===== src/rtl/ni_local_tx.sv =====
`default_nettype none
// ==========================================================================
// ni_local_tx : PE-side NI transmitter, header + PKT_LEN-1 body flits under
// credit flow control. Rev 1.0 | optional stats: NI_LOCAL_TX_STATS_EN
// ==========================================================================
module ni_local_tx #(
    parameter int BUF_DEPTH = 8,
    parameter int CRED_W    = 4,
    parameter int PKT_LEN   = 4
) (
    input  logic              clk,
    input  logic              reset,
    input  logic              cmd_valid_i,
    input  logic [15:0]       cmd_dest_i,
    output logic              cmd_ready_o,
    input  logic              pl_valid_i,
    input  logic [15:0]       pl_data_i,
    output logic              pl_ready_o,
    output logic [15:0]       l_data_o,
    output logic              l_valid_o,
    input  logic              l_credit_i,
    output logic [CRED_W-1:0] credit_o,
    output logic              busy_o,
    output logic              pkt_sent_o,
    output logic              cred_err_o
`ifdef NI_LOCAL_TX_STATS_EN
    ,
    output logic [15:0]       pkt_count_o,
    output logic [15:0]       stall_cycles_o
`endif
);

    localparam logic [1:0]        c_S_IDLE   = 2'd0;
    localparam logic [1:0]        c_S_HEAD   = 2'd1;
    localparam logic [1:0]        c_S_BODY   = 2'd2;
    localparam logic [CRED_W-1:0] c_CRED_MAX = CRED_W'(BUF_DEPTH);
    localparam logic [3:0]        c_LAST_CNT = 4'(PKT_LEN - 2);

    logic [1:0]        r_state;
    logic [1:0]        w_state_nxt;
    logic [15:0]       r_dest;
    logic [3:0]        r_cnt;
    logic [CRED_W-1:0] r_credit;
    logic              r_cred_err;
    logic [15:0]       r_l_data;
    logic              r_l_valid;
    logic              r_pkt_sent;

    logic              w_can_send;
    logic              w_cmd_ready;
    logic              w_pl_ready;
    logic              w_launch;
    logic              w_last;
    logic [15:0]       w_launch_data;

    // A credit returned this cycle only becomes usable next cycle.
    assign w_can_send = (r_credit != '0);

    always_ff @(posedge clk) begin
        if (!reset) begin
            r_state <= c_S_IDLE;
        end else begin
            r_state <= w_state_nxt;
        end
    end

    always_comb begin
        w_state_nxt = r_state;
        case (r_state)
            c_S_IDLE: if (cmd_valid_i) w_state_nxt = c_S_HEAD;
            c_S_HEAD: if (w_can_send)  w_state_nxt = c_S_BODY;
            c_S_BODY: if (w_last)      w_state_nxt = c_S_IDLE;
            default:                   w_state_nxt = c_S_IDLE;
        endcase
    end

    always_comb begin
        w_cmd_ready   = 1'b0;
        w_pl_ready    = 1'b0;
        w_launch      = 1'b0;
        w_last        = 1'b0;
        w_launch_data = r_dest;
        case (r_state)
            c_S_IDLE: w_cmd_ready = reset;
            c_S_HEAD: w_launch    = w_can_send;
            c_S_BODY: begin
                w_pl_ready    = reset & w_can_send;
                w_launch      = pl_valid_i & w_pl_ready;
                w_launch_data = pl_data_i;
                w_last        = w_launch && (r_cnt == c_LAST_CNT);
            end
            default: ;
        endcase
    end

    always_ff @(posedge clk) begin
        if (!reset) begin
            r_dest     <= '0;
            r_cnt      <= '0;
            r_l_data   <= '0;
            r_l_valid  <= 1'b0;
            r_pkt_sent <= 1'b0;
        end else begin
            if (r_state == c_S_IDLE && cmd_valid_i) begin
                r_dest <= cmd_dest_i;
            end
            if (w_launch) begin
                r_l_data <= w_launch_data;
                r_cnt    <= (r_state == c_S_HEAD) ? 4'd0 : r_cnt + 4'd1;
            end
            r_l_valid  <= w_launch;
            r_pkt_sent <= w_last;
        end
    end

    always_ff @(posedge clk) begin
        if (!reset) begin
            r_credit   <= c_CRED_MAX;
            r_cred_err <= 1'b0;
        end else begin
            case ({w_launch, l_credit_i})
                2'b10: r_credit <= r_credit - 1'b1;
                2'b01: begin
                    if (r_credit == c_CRED_MAX) begin
                        r_cred_err <= 1'b1;
                    end else begin
                        r_credit <= r_credit + 1'b1;
                    end
                end
                default: ;
            endcase
        end
    end

`ifdef NI_LOCAL_TX_STATS_EN
    logic [15:0] r_pkt_count;
    logic [15:0] r_stall_cycles;
    logic        w_stall;

    assign w_stall = ((r_state == c_S_HEAD) || (r_state == c_S_BODY && pl_valid_i))
                     && !w_can_send;

    always_ff @(posedge clk) begin
        if (!reset) begin
            r_pkt_count    <= '0;
            r_stall_cycles <= '0;
        end else begin
            if (r_pkt_sent && r_pkt_count != 16'hFFFF) begin
                r_pkt_count <= r_pkt_count + 16'd1;
            end
            if (w_stall && r_stall_cycles != 16'hFFFF) begin
                r_stall_cycles <= r_stall_cycles + 16'd1;
            end
        end
    end

    assign pkt_count_o    = r_pkt_count;
    assign stall_cycles_o = r_stall_cycles;
`endif

    assign cmd_ready_o = w_cmd_ready;
    assign pl_ready_o  = w_pl_ready;
    assign l_data_o    = r_l_data;
    assign l_valid_o   = r_l_valid;
    assign credit_o    = r_credit;
    assign busy_o      = (r_state != c_S_IDLE);
    assign pkt_sent_o  = r_pkt_sent;
    assign cred_err_o  = r_cred_err;

endmodule
`default_nettype wire


===== config.mk =====
export PLATFORM = asap7
export DESIGN_NAME = ni_local_tx
export DESIGN_NICKNAME = d
export VERILOG_FILES = /design/src/rtl/ni_local_tx.sv
export SDC_FILE = /design/constraint.sdc
export NUM_CORES = 1
export LEC_CHECK = 0
export ABC_AREA = 1
export BUFFER_PORTS_ARGS = -buffer_cell BUFx2_ASAP7_75t_R
export CORE_UTILIZATION = 33
export CORNER = TC
export CTS_CLUSTER_DIAMETER = 50
export DETAILED_ROUTE_END_ITERATION = 10
export HOLD_SLACK_MARGIN = 15.0
export PLACE_DENSITY = 0.54
export SETUP_SLACK_MARGIN = 30.0
export SYNTH_ARGS = -nofsm -noshare
export SYNTH_HDL_FRONTEND = slang
export SYNTH_SLANG_ARGS = --single-unit

===== constraint.sdc =====
# times in ps, capacitances in fF
create_clock -name clk -period 700 [get_ports clk]
set_input_delay 70 -clock clk [delete_from_list [all_inputs] [get_ports clk]]
set_output_delay 70 -clock clk [all_outputs]
set_load 0.5 [all_outputs]

==> impl_metrics.toml, run 1 <==
[global_route]
grt_pass1_wl_mm = 1.02
overflow = 0
grt_usage = 0.0574
grtUsagem2 = 0.140
grt_pass1_vias = 2181
busiest_layer = "M2"
use_m4 = 0.0219
use_m3 = 0.0966
grt_max_degree = 42

[final_layout]
layout_common_cells = "BUFx2 (69), DFFHQNx1 (45), NOR2x1 (41)"
area_growth_pct = 20.3
layout_commonest_cell = "BUFx2"
instances_no_fill = 398
nets = 363
drive_gt1_frac = 0.417
design_area_um2 = 39.4
antenna_cells = 0

[clock_network]
path_clk_slew_ps = 40
cts.repair.resized = 0
cts_max_path_buffers = 2
cts_sinks = 45
cts-buffers-inserted = 5
ctsHoldBuffers = 0
cts_tree = "built"
clk_latency_ps = 55
cts-root-buf = "BUFx2"
cts_htree_levels = 2
post-cts-setup-buffer-count = 0

[placed_design]
place_congestion = 0.508
post_dp_cell_area_um2 = 38.4
dp.cells = 390
dp_hpwl_um = 474
port_buffers = 62

[sta]
period_needed_ps = 438
setup_viol = 0
max_freq_ghz = 2.28
tightest_slew_ps = 187
slew_headroom = 0.416
fin_worst_skew_ps = 5.53
hold_viol_final = 0
rsz0062_at_grt = "no"
finalMaxSlewViolations = 0
tns_ps = 0
post-route-period-util = 0.626

[status]
outcome = "finished, final reports clean"

[power_and_ir_drop]
powerDensity_mw_per_mm2 = 5440
peakVddDrop_mv = 1.27
p_leak_nw = 35.0

[worst_setup_path]
path_cells = "INVx2, NOR2x2, NAND2x2, INVx2, AOI21x1, NAND2x2, FAx1, AND3x1, OAI21x1, AND2x2, NOR2x1"
path_class = "flip-flop to flip-flop"
r2r_cells = 11
worstPathRequired_ps = 742
worstReg2RegEnd = "credit_o[2]$_SDFFE_PN0P_"
cp_slowest_stage_delay_ps = 74
crit_path_end_kind = "flip-flop"
crit_arrival_ps = 481
cp_slowest_cell = "DFFHQNx1"
critPathLaunchType = "flip-flop"
crit_family = "simple AND/OR/NAND/NOR gates"
r2r_setup_slack_ps = 262
critPathMaxFanout = 34
path_buf_inv = 2
reg2reg_from = "r_state[0]$_SDFFE_PN0P_"

[detailed_routing]
vias = 2199
drc = 0
wl_per_cell_um = 1.54
wirelength_um = 614
ant_nets = 0
dr.pass1.iters = 3
drt_iter0_markers = 44
vias_per_cell = 5.53

[die]
die_w_um = 12.0
io_pins = 63
core_um2 = 96.1
die_h_um = 12.0
row_count = 36
start_util = 0.341
design.die.area_um2 = 143

[worst_hold_path]
hold_depth = 3
hold-path-endpoint = "r_dest[5]$_SDFFE_PN0P_"
min_path_type = "primary input to flip-flop"
hp-start = "cmd_dest_i[5]"

[logic_synthesis]
ys_types = 20
syn_nets = 307
synth_xor_area_frac = 0
seq_area_frac_synth = 0.401
syn_area_um2 = 32.7
synthAdderAreaFrac = 0.00624
synth-compound-area-share = 0.278
synth-async-reset-ratio = 0
synth_comb_area_leader = "compound AO/OA/AOI/OAI gates"
syn_inst = 269
synth_top_flop_cell = "DFFHQNx1"
syn_area_per_cell_um2 = 0.122
ys_ff_latch = 45
yosysTopAreaCell = "DFFHQNx1"
yosysWarnings = 1
yosys.area_share.simple = 0.236
synthTopCellsByArea = "DFFHQNx1 (40%), NOR2x1 (11%), OA21x2 (11%)"
yosys.area.top_type_share = 0.401

[job]
cap_violations = 0
state kept, by name, indices dropped and copies added (netlist names):
register and cells:
credit_o 4, l_valid_o 1, cred_err_o 1, r_state 2, pkt_sent_o 1, r_cnt 4
l_data_o 16, r_dest 16
cell type report:
class,instances,area [µm²]
clock buffers,8,0.948
well taps,72,2.10
flip-flops and latches,45,13.1
multi-input cells,175,17.0
repair buffers,63,4.61
inverters,35,1.57
fillers,528,56.7
metal layers:
layer	share of wire	wire, µm
M2	0.43	267
M3	0.41	252
M4	0.078	48
M5	0.073	45
M6	0	0
M7	0	0
power breakdown:
group	switching, W	internal (W)	leakage, nW
logic	0.0000366	0.0000331	23.8
registers	0.00000671	0.0000895	10.0
clock network	0.0000240	0.0000242	1.19
tightest hold or removal path: stages:
cell and delay [ps]:
BUFx2 15, AO21x1 18, AND2x2 18
metrics by stage:
step	util	worst slack, ps	hold slack, ps	power, W
CTS	0.410	256	42.7	0.000216
global route	0.410	230	38.5	0.000223
floorplan	-	370	52.0	0.000155
global placement	0.400	238	58.4	0.000170
detailed placement	0.400	237	56.2	0.000170
finish	0.410	262	44.3	0.000214
worst max-delay path by stage:
stage	from	end	slack, ps	depth (start not counted)
finish	r_state[0]$_SDFFE_PN0P_	credit_o[2]$_SDFFE_PN0P_	262	11
global route	r_state[0]$_SDFFE_PN0P_	credit_o[2]$_SDFFE_PN0P_	230	11
CTS	r_state[0]$_SDFFE_PN0P_	credit_o[2]$_SDFFE_PN0P_	256	11
detailed placement	reset	credit_o[2]$_SDFFE_PN0P_	237	10
global placement	reset	credit_o[2]$_SDFFE_PN0P_	238	10
floorplan	r_state[0]$_SDFFE_PN0P_	credit_o[2]$_SDFFE_PN0P_	370	11
synth_stat cells (4+ instances only):
| cell type | count |
|---|---|
| DFFHQNx1 | 45 |
| OAI21x1 | 12 |
| AOI21x1 | 8 |
| NOR2x1 | 41 |
| BUFx2 | 14 |
| AO21x1 | 35 |
| OA21x2 | 35 |
| AND2x2 | 22 |
| NAND2x1 | 7 |
| INVx1 | 32 |
| AND3x1 | 4 |
cells by family (layout without fill, tap and decap cells):
family,after synthesis,after routing
simple gates,83,83
compound gates,91,91
flops,45,45
buf+inv,49,106
fa+ha+maj,1,1
(Power assumes the default switching activity.)
==> run 2: changes to the inputs <==
Settings changed: PLACE_DENSITY 0.54 to 0.56.
Clock period 700 ps to 400 ps, I/O delays scaled along.
==> impl_metrics.toml, run 2 (synthesis results as in run 1) <==
[status]
outcome = "finished, final reports clean"

[power_and_ir_drop]
combPwrFrac = 0.357
total_power_w = 0.000359
powerDensity_mw_per_mm2 = 8710
netSwitchingFraction = 0.339
clkPwrFrac = 0.175
seq_power_share = 0.468
p_int_w = 0.000237
p_leak_nw = 36.7
peakVddDrop_mv = 2.12
switchingPower_w = 0.000122

[clock_network]
cts_sinks = 45
ctsHoldBuffers = 19
clk_latency_ps = 56
cts-buffers-inserted = 5
cts_max_path_buffers = 2
cts_tree = "built"
cts.repair.resized = 0
path_clk_slew_ps = 44
cts-root-buf = "BUFx2"
post-cts-setup-buffer-count = 0
cts_htree_levels = 2

[detailed_routing]
wl_per_cell_um = 1.44
wirelength_um = 614
ant_nets = 0
dr.pass1.iters = 2
vias_per_cell = 5.48
vias = 2339
drc = 0
drt_iter0_markers = 11

[worst_setup_path]
crit_path_end_kind = "output port"
worstReg2RegEnd = "credit_o[2]$_SDFFE_PN0P_"
worstPathRequired_ps = 360
r2r_setup_slack_ps = 93
reg2reg_from = "r_state[0]$_SDFFE_PN0P_"
critPathMaxFanout = 33
r2r_cells = 11
critPathLaunchType = "flip-flop"
path_class = "flip-flop to output port"
crit_arrival_ps = 291

[die]
core_um2 = 96.1
die_h_um = 12.0
die_w_um = 12.0
row_count = 36
io_pins = 63
design.die.area_um2 = 143
start_util = 0.341

[sta]
max_freq_ghz = 3.02
tightest_slew_ps = 103
setup_viol = 0
setup_ws_ps = 68.8
post-route-period-util = 0.828
tns_ps = 0
slew_headroom = 0.679
finalMaxSlewViolations = 0
fin_worst_skew_ps = 5.15
rsz0062_at_grt = "no"
period_needed_ps = 331
hold_viol_final = 0

[global_route]
overflow = 0
busiest_layer = "M2"
use_m3 = 0.0924
grtUsagem2 = 0.133
grt_pass1_vias = 2235
grt_usage = 0.0558
grt_pass1_wl_um = 996
use_m4 = 0.0207
grt_max_degree = 41

[placed_design]
post-place-ws_ps = 95.0
dp.cells = 394
place_congestion = 0.528
port_buffers = 62
dp_hpwl_um = 473
post_dp_cell_area_um2 = 38.8

[worst_hold_path]
hold-path-endpoint = "l_data_o[12]$_SDFFE_PN0P_"
min_path_type = "primary input to flip-flop"
hold_depth = 3
hp-start = "pl_data_i[12]"

[job]
cap_violations = 0

[final_layout]
drive_gt1_frac = 0.465
nFillCells = 557
seqCellArea_um2 = 13.1
instances_no_fill = 427
area_growth_pct = 25.9
layout_common_cells = "BUFx2 (93), DFFHQNx1 (45), NOR2x1 (41)"
antenna_cells = 0
nets = 392
design_area_um2 = 41.2
multi_input_area_um2 = 17.0
layout_commonest_cell = "BUFx2"
-- run 2: cell count changes in the layout (fill, tap and decap cells not counted) --
cell and delta:
BUFx2 +24, BUFx3 +4, BUFx24 -1, INVx3 +1, INVx5 +1
-- run 2: worst max-delay path by stage --
stage                                to  cells after the start                     from  slack, ps
3_5_place_dp      r_cnt[3]$_SDFFE_PN0P_                      8                    reset         95
3_3_place_gp   credit_o[2]$_SDFFE_PN0P_                     11  r_state[0]$_SDFFE_PN0P_         96
5_1_grt                      pl_ready_o                      6  r_state[0]$_SDFFE_PN0P_         52
4_1_cts                      pl_ready_o                      6  r_state[0]$_SDFFE_PN0P_         63
2_1_floorplan  credit_o[2]$_SDFFE_PN0P_                     11  r_state[0]$_SDFFE_PN0P_         70
6_report                     pl_ready_o                      6  r_state[0]$_SDFFE_PN0P_         69
-- run 2: critical path: stages, from the launching register on --
cell and delay [ps]:
DFFHQNx1 75, INVx2 22, NOR2x2 16, BUFx3 51
INVx1 29, NOR2x1 18, BUFx2 21
-- run 2: per-stage QoR --
stage | hold WS (ps) | util
2_1_floorplan | 52.0 | -
3_3_place_gp | 53.7 | 0.404
3_5_place_dp | 53.9 | 0.404
4_1_cts | 15.4 | 0.424
5_1_grt | 15.2 | 0.429
6_report | 18.9 | 0.429
-- run 2: power by group through the flow --
| stage | clock network, W | registers [W] | logic [W] |
|---|---|---|---|
| 2_1_floorplan | 0 | 0.000173 | 0.0000986 |
| 3_3_place_gp | 0 | 0.000174 | 0.000124 |
| 3_5_place_dp | 0 | 0.000174 | 0.000125 |
| 4_1_cts | 0.0000649 | 0.000168 | 0.000129 |
| 5_1_grt | 0.0000683 | 0.000169 | 0.000136 |
| 6_report | 0.0000627 | 0.000168 | 0.000128 |
-- run 2: per-layer routing --
layer	routed length, µm	vias to the layer above	part of all wire
M7	0	-	0
M6	0	0	0
M5	44	0	0.072
M4	46	41	0.075
M3	249	100	0.41
M2	274	1171	0.45
M1	-	1027	-
-- run 2: cell type report --
class / instances / share of cell area
multi-input combinational: 175 / 0.413
sequential: 45 / 0.318
timing repair buffer: 92 / 0.165
tap: 72 / 0.0510
inverter: 35 / 0.0382
clock buffer: 6 / 0.0106
clock inverter: 2 / 0.00425
==> run 3: changes to the inputs <==
Settings changed: ABC_AREA 1 to 0, PLACE_DENSITY 0.56 to 0.54.
Clock period 400 ps to 319 ps, I/O delays scaled along.
==> impl_metrics.toml, run 3 <==
[final_layout]
nFillCells = 499
antenna_cells = 0
final_util = 0.454
seqCellArea_um2 = 13.1
drive_gt1_frac = 0.551
nets = 389
design_area_um2 = 43.4
layout_common_cells = "BUFx2 (114), DFFHQNx1 (45), OA211x2 (38)"
multi_input_area_um2 = 16.2
area_growth_pct = 34.9
layout_commonest_cell = "BUFx2"

[detailed_routing]
drc = 0
vias_per_cell = 6.10
dr.pass1.iters = 2
wirelength_um = 705
drt_iter0_markers = 61
vias = 2586
wl_per_cell_um = 1.66
ant_nets = 0

[clock_network]
cts-buffers-inserted = 5
cts-root-buf = "BUFx2"
cts_htree_levels = 2
path_clk_slew_ps = 42
cts_tree = "built"
cts_sinks = 45
clk_latency_ps = 57
cts_max_path_buffers = 2

[worst_hold_path]
min_path_type = "primary input to flip-flop"
hold_depth = 4

[worst_setup_path]
r2r_cells = 9
critPathMaxFanout = 3
path_cells = "INVx2, AND4x2, OAI21x1, NAND2x2, FAx1, AND2x2, OA211x2, AOI211x1, AO21x1"
critPathLaunchType = "flip-flop"
worstPathRequired_ps = 364
crit_arrival_ps = 329
cp_slowest_stage_delay_ps = 64
cp_slowest_cell = "DFFHQNx1"
path_class = "flip-flop to flip-flop"
crit_path_end_kind = "flip-flop"

[logic_synthesis]
yosysTopAreaCell = "DFFHQNx1"
syn_area_um2 = 32.1
synthTopCellsByCount = "DFFHQNx1 (45), OA211x2 (38), NAND2x1 (37)"
synthTopCellsByArea = "DFFHQNx1 (41%), OA211x2 (14%), NAND2x1 (10%)"
syn_area_per_cell_um2 = 0.135
synth-async-reset-ratio = 0
yosysMostFrequentCell = "DFFHQNx1"
ys_types = 30
ys_ff_latch = 45
synth_top_flop_cell = "DFFHQNx1"
yosysWarnings = 1
yosys.area.top_type_share = 0.408
seq_area_frac_synth = 0.408
syn_nets = 277
syn_inst = 239

[placed_design]
post_dp_cell_area_um2 = 38.0
place_congestion = 0.512
dp_hpwl_um = 461
port_buffers = 62

[global_route]
grt_usage = 0.0612
grt_max_degree = 33
overflow = 0
grt_pass1_wl_mm = 1.11
grt_pass1_vias = 2512

[sta]
period_needed_ps = 284
max_freq_ghz = 3.52
tightest_slew_ps = 148
fin_worst_skew_ps = 5.51
hold_viol_final = 0
rsz0062_at_grt = "yes"
tns_ps = 0
post-route-period-util = 0.892
finalMaxSlewViolations = 0
setup_viol = 0
slew_headroom = 0.538

[die]
start_util = 0.337
io_pins = 63
die_h_um = 11.9
core_um2 = 95.5
die_w_um = 11.9
design.die.area_um2 = 141
row_count = 36

[power_and_ir_drop]
peakVddDrop_mv = 3.33
total_power_w = 0.000513
p_leak_nw = 37.7
powerDensity_mw_per_mm2 = 11800

[job]
cap_violations = 0

[status]
outcome = "finished, final reports clean"
-- run 3: final cells by class --
cell class / count / share of cell area
multi-input cells: 144 / 0.373
flip-flops and latches: 45 / 0.303
repair buffers: 122 / 0.211
well taps: 72 / 0.0484
inverters: 33 / 0.0343
clock buffers: 8 / 0.0303
-- run 3: cell families (layout without fill, tap and decap cells) --
family / after synthesis / after routing / share of synthesized area
buffers and inverters: 50 / 163 / 0.0930
AOI/OAI and AO/OA: 76 / 76 / 0.299
DFF: 45 / 45 / 0.408
adders and majority gates: 1 / 1 / 0.00635
xor gates and xnor gates: 1 / 1 / 0.00499
and+or+nand+nor: 66 / 66 / 0.188
-- run 3: metal layers --
layer | GRT usage | vias up | routed length, µm
M1 | - | 1047 | -
M2 | 0.139 | 1351 | 289
M3 | 0.118 | 149 | 317
M4 | 0.0230 | 39 | 67
M5 | 0.0202 | 0 | 31
M6 | 0 | 0 | 0
M7 | 0 | - | 0
-- run 3: worst max-delay path: cells and delay by family (launching register included) --
family          cells  cell delay [ps]
fa+ha+maj           1               23
compound gates      4               89
simple gates        3               81
buf+inv             1               14
flops               1               64
-- run 3: timing repair --
item                       in CTS  in global routing
resized for setup               1                  0
pin swaps                       2                  2
hold buffers                   41                  5
hold endpoints to repair       33                  5
setup buffers                   4                  3
setup endpoints to repair       1                  1
-- run 3: report_power, final --
part / total [W] / internal [W] / leakage, nW / switching (W)
combinational: 0.000161 / 0.0000857 / 25.8 / 0.0000756
clock: 0.000139 / 0.0000810 / 1.84 / 0.0000577
sequential: 0.000213 / 0.000199 / 10.1 / 0.0000140
total: 0.000513 / 0.000366 / 37.7 / 0.000147
-- run 3: final timing paths --
kind | endpoint | slack, ps | from
min | pkt_sent_o$_SDFF_PN0_ | 17 | pl_valid_i
max | credit_o[2]$_SDFFE_PN0P_ | 35 | r_state[1]$_SDFFE_PN0P_
min reg2reg | l_data_o[15]$_SDFFE_PN0P_ | 57 | l_data_o[15]$_SDFFE_PN0P_
max reg2reg | credit_o[2]$_SDFFE_PN0P_ | 35 | r_state[1]$_SDFFE_PN0P_
-- run 3: metrics by stage --
stage	cells	hold WS, ps	setup slack [ps]
CTS	416	15.2	32.0
detailed placement	363	58.3	19.4
finish	424	16.8	34.6
global placement	363	58.1	25.5
global route	424	15.3	27.3
floorplan	239	47.3	-6.05
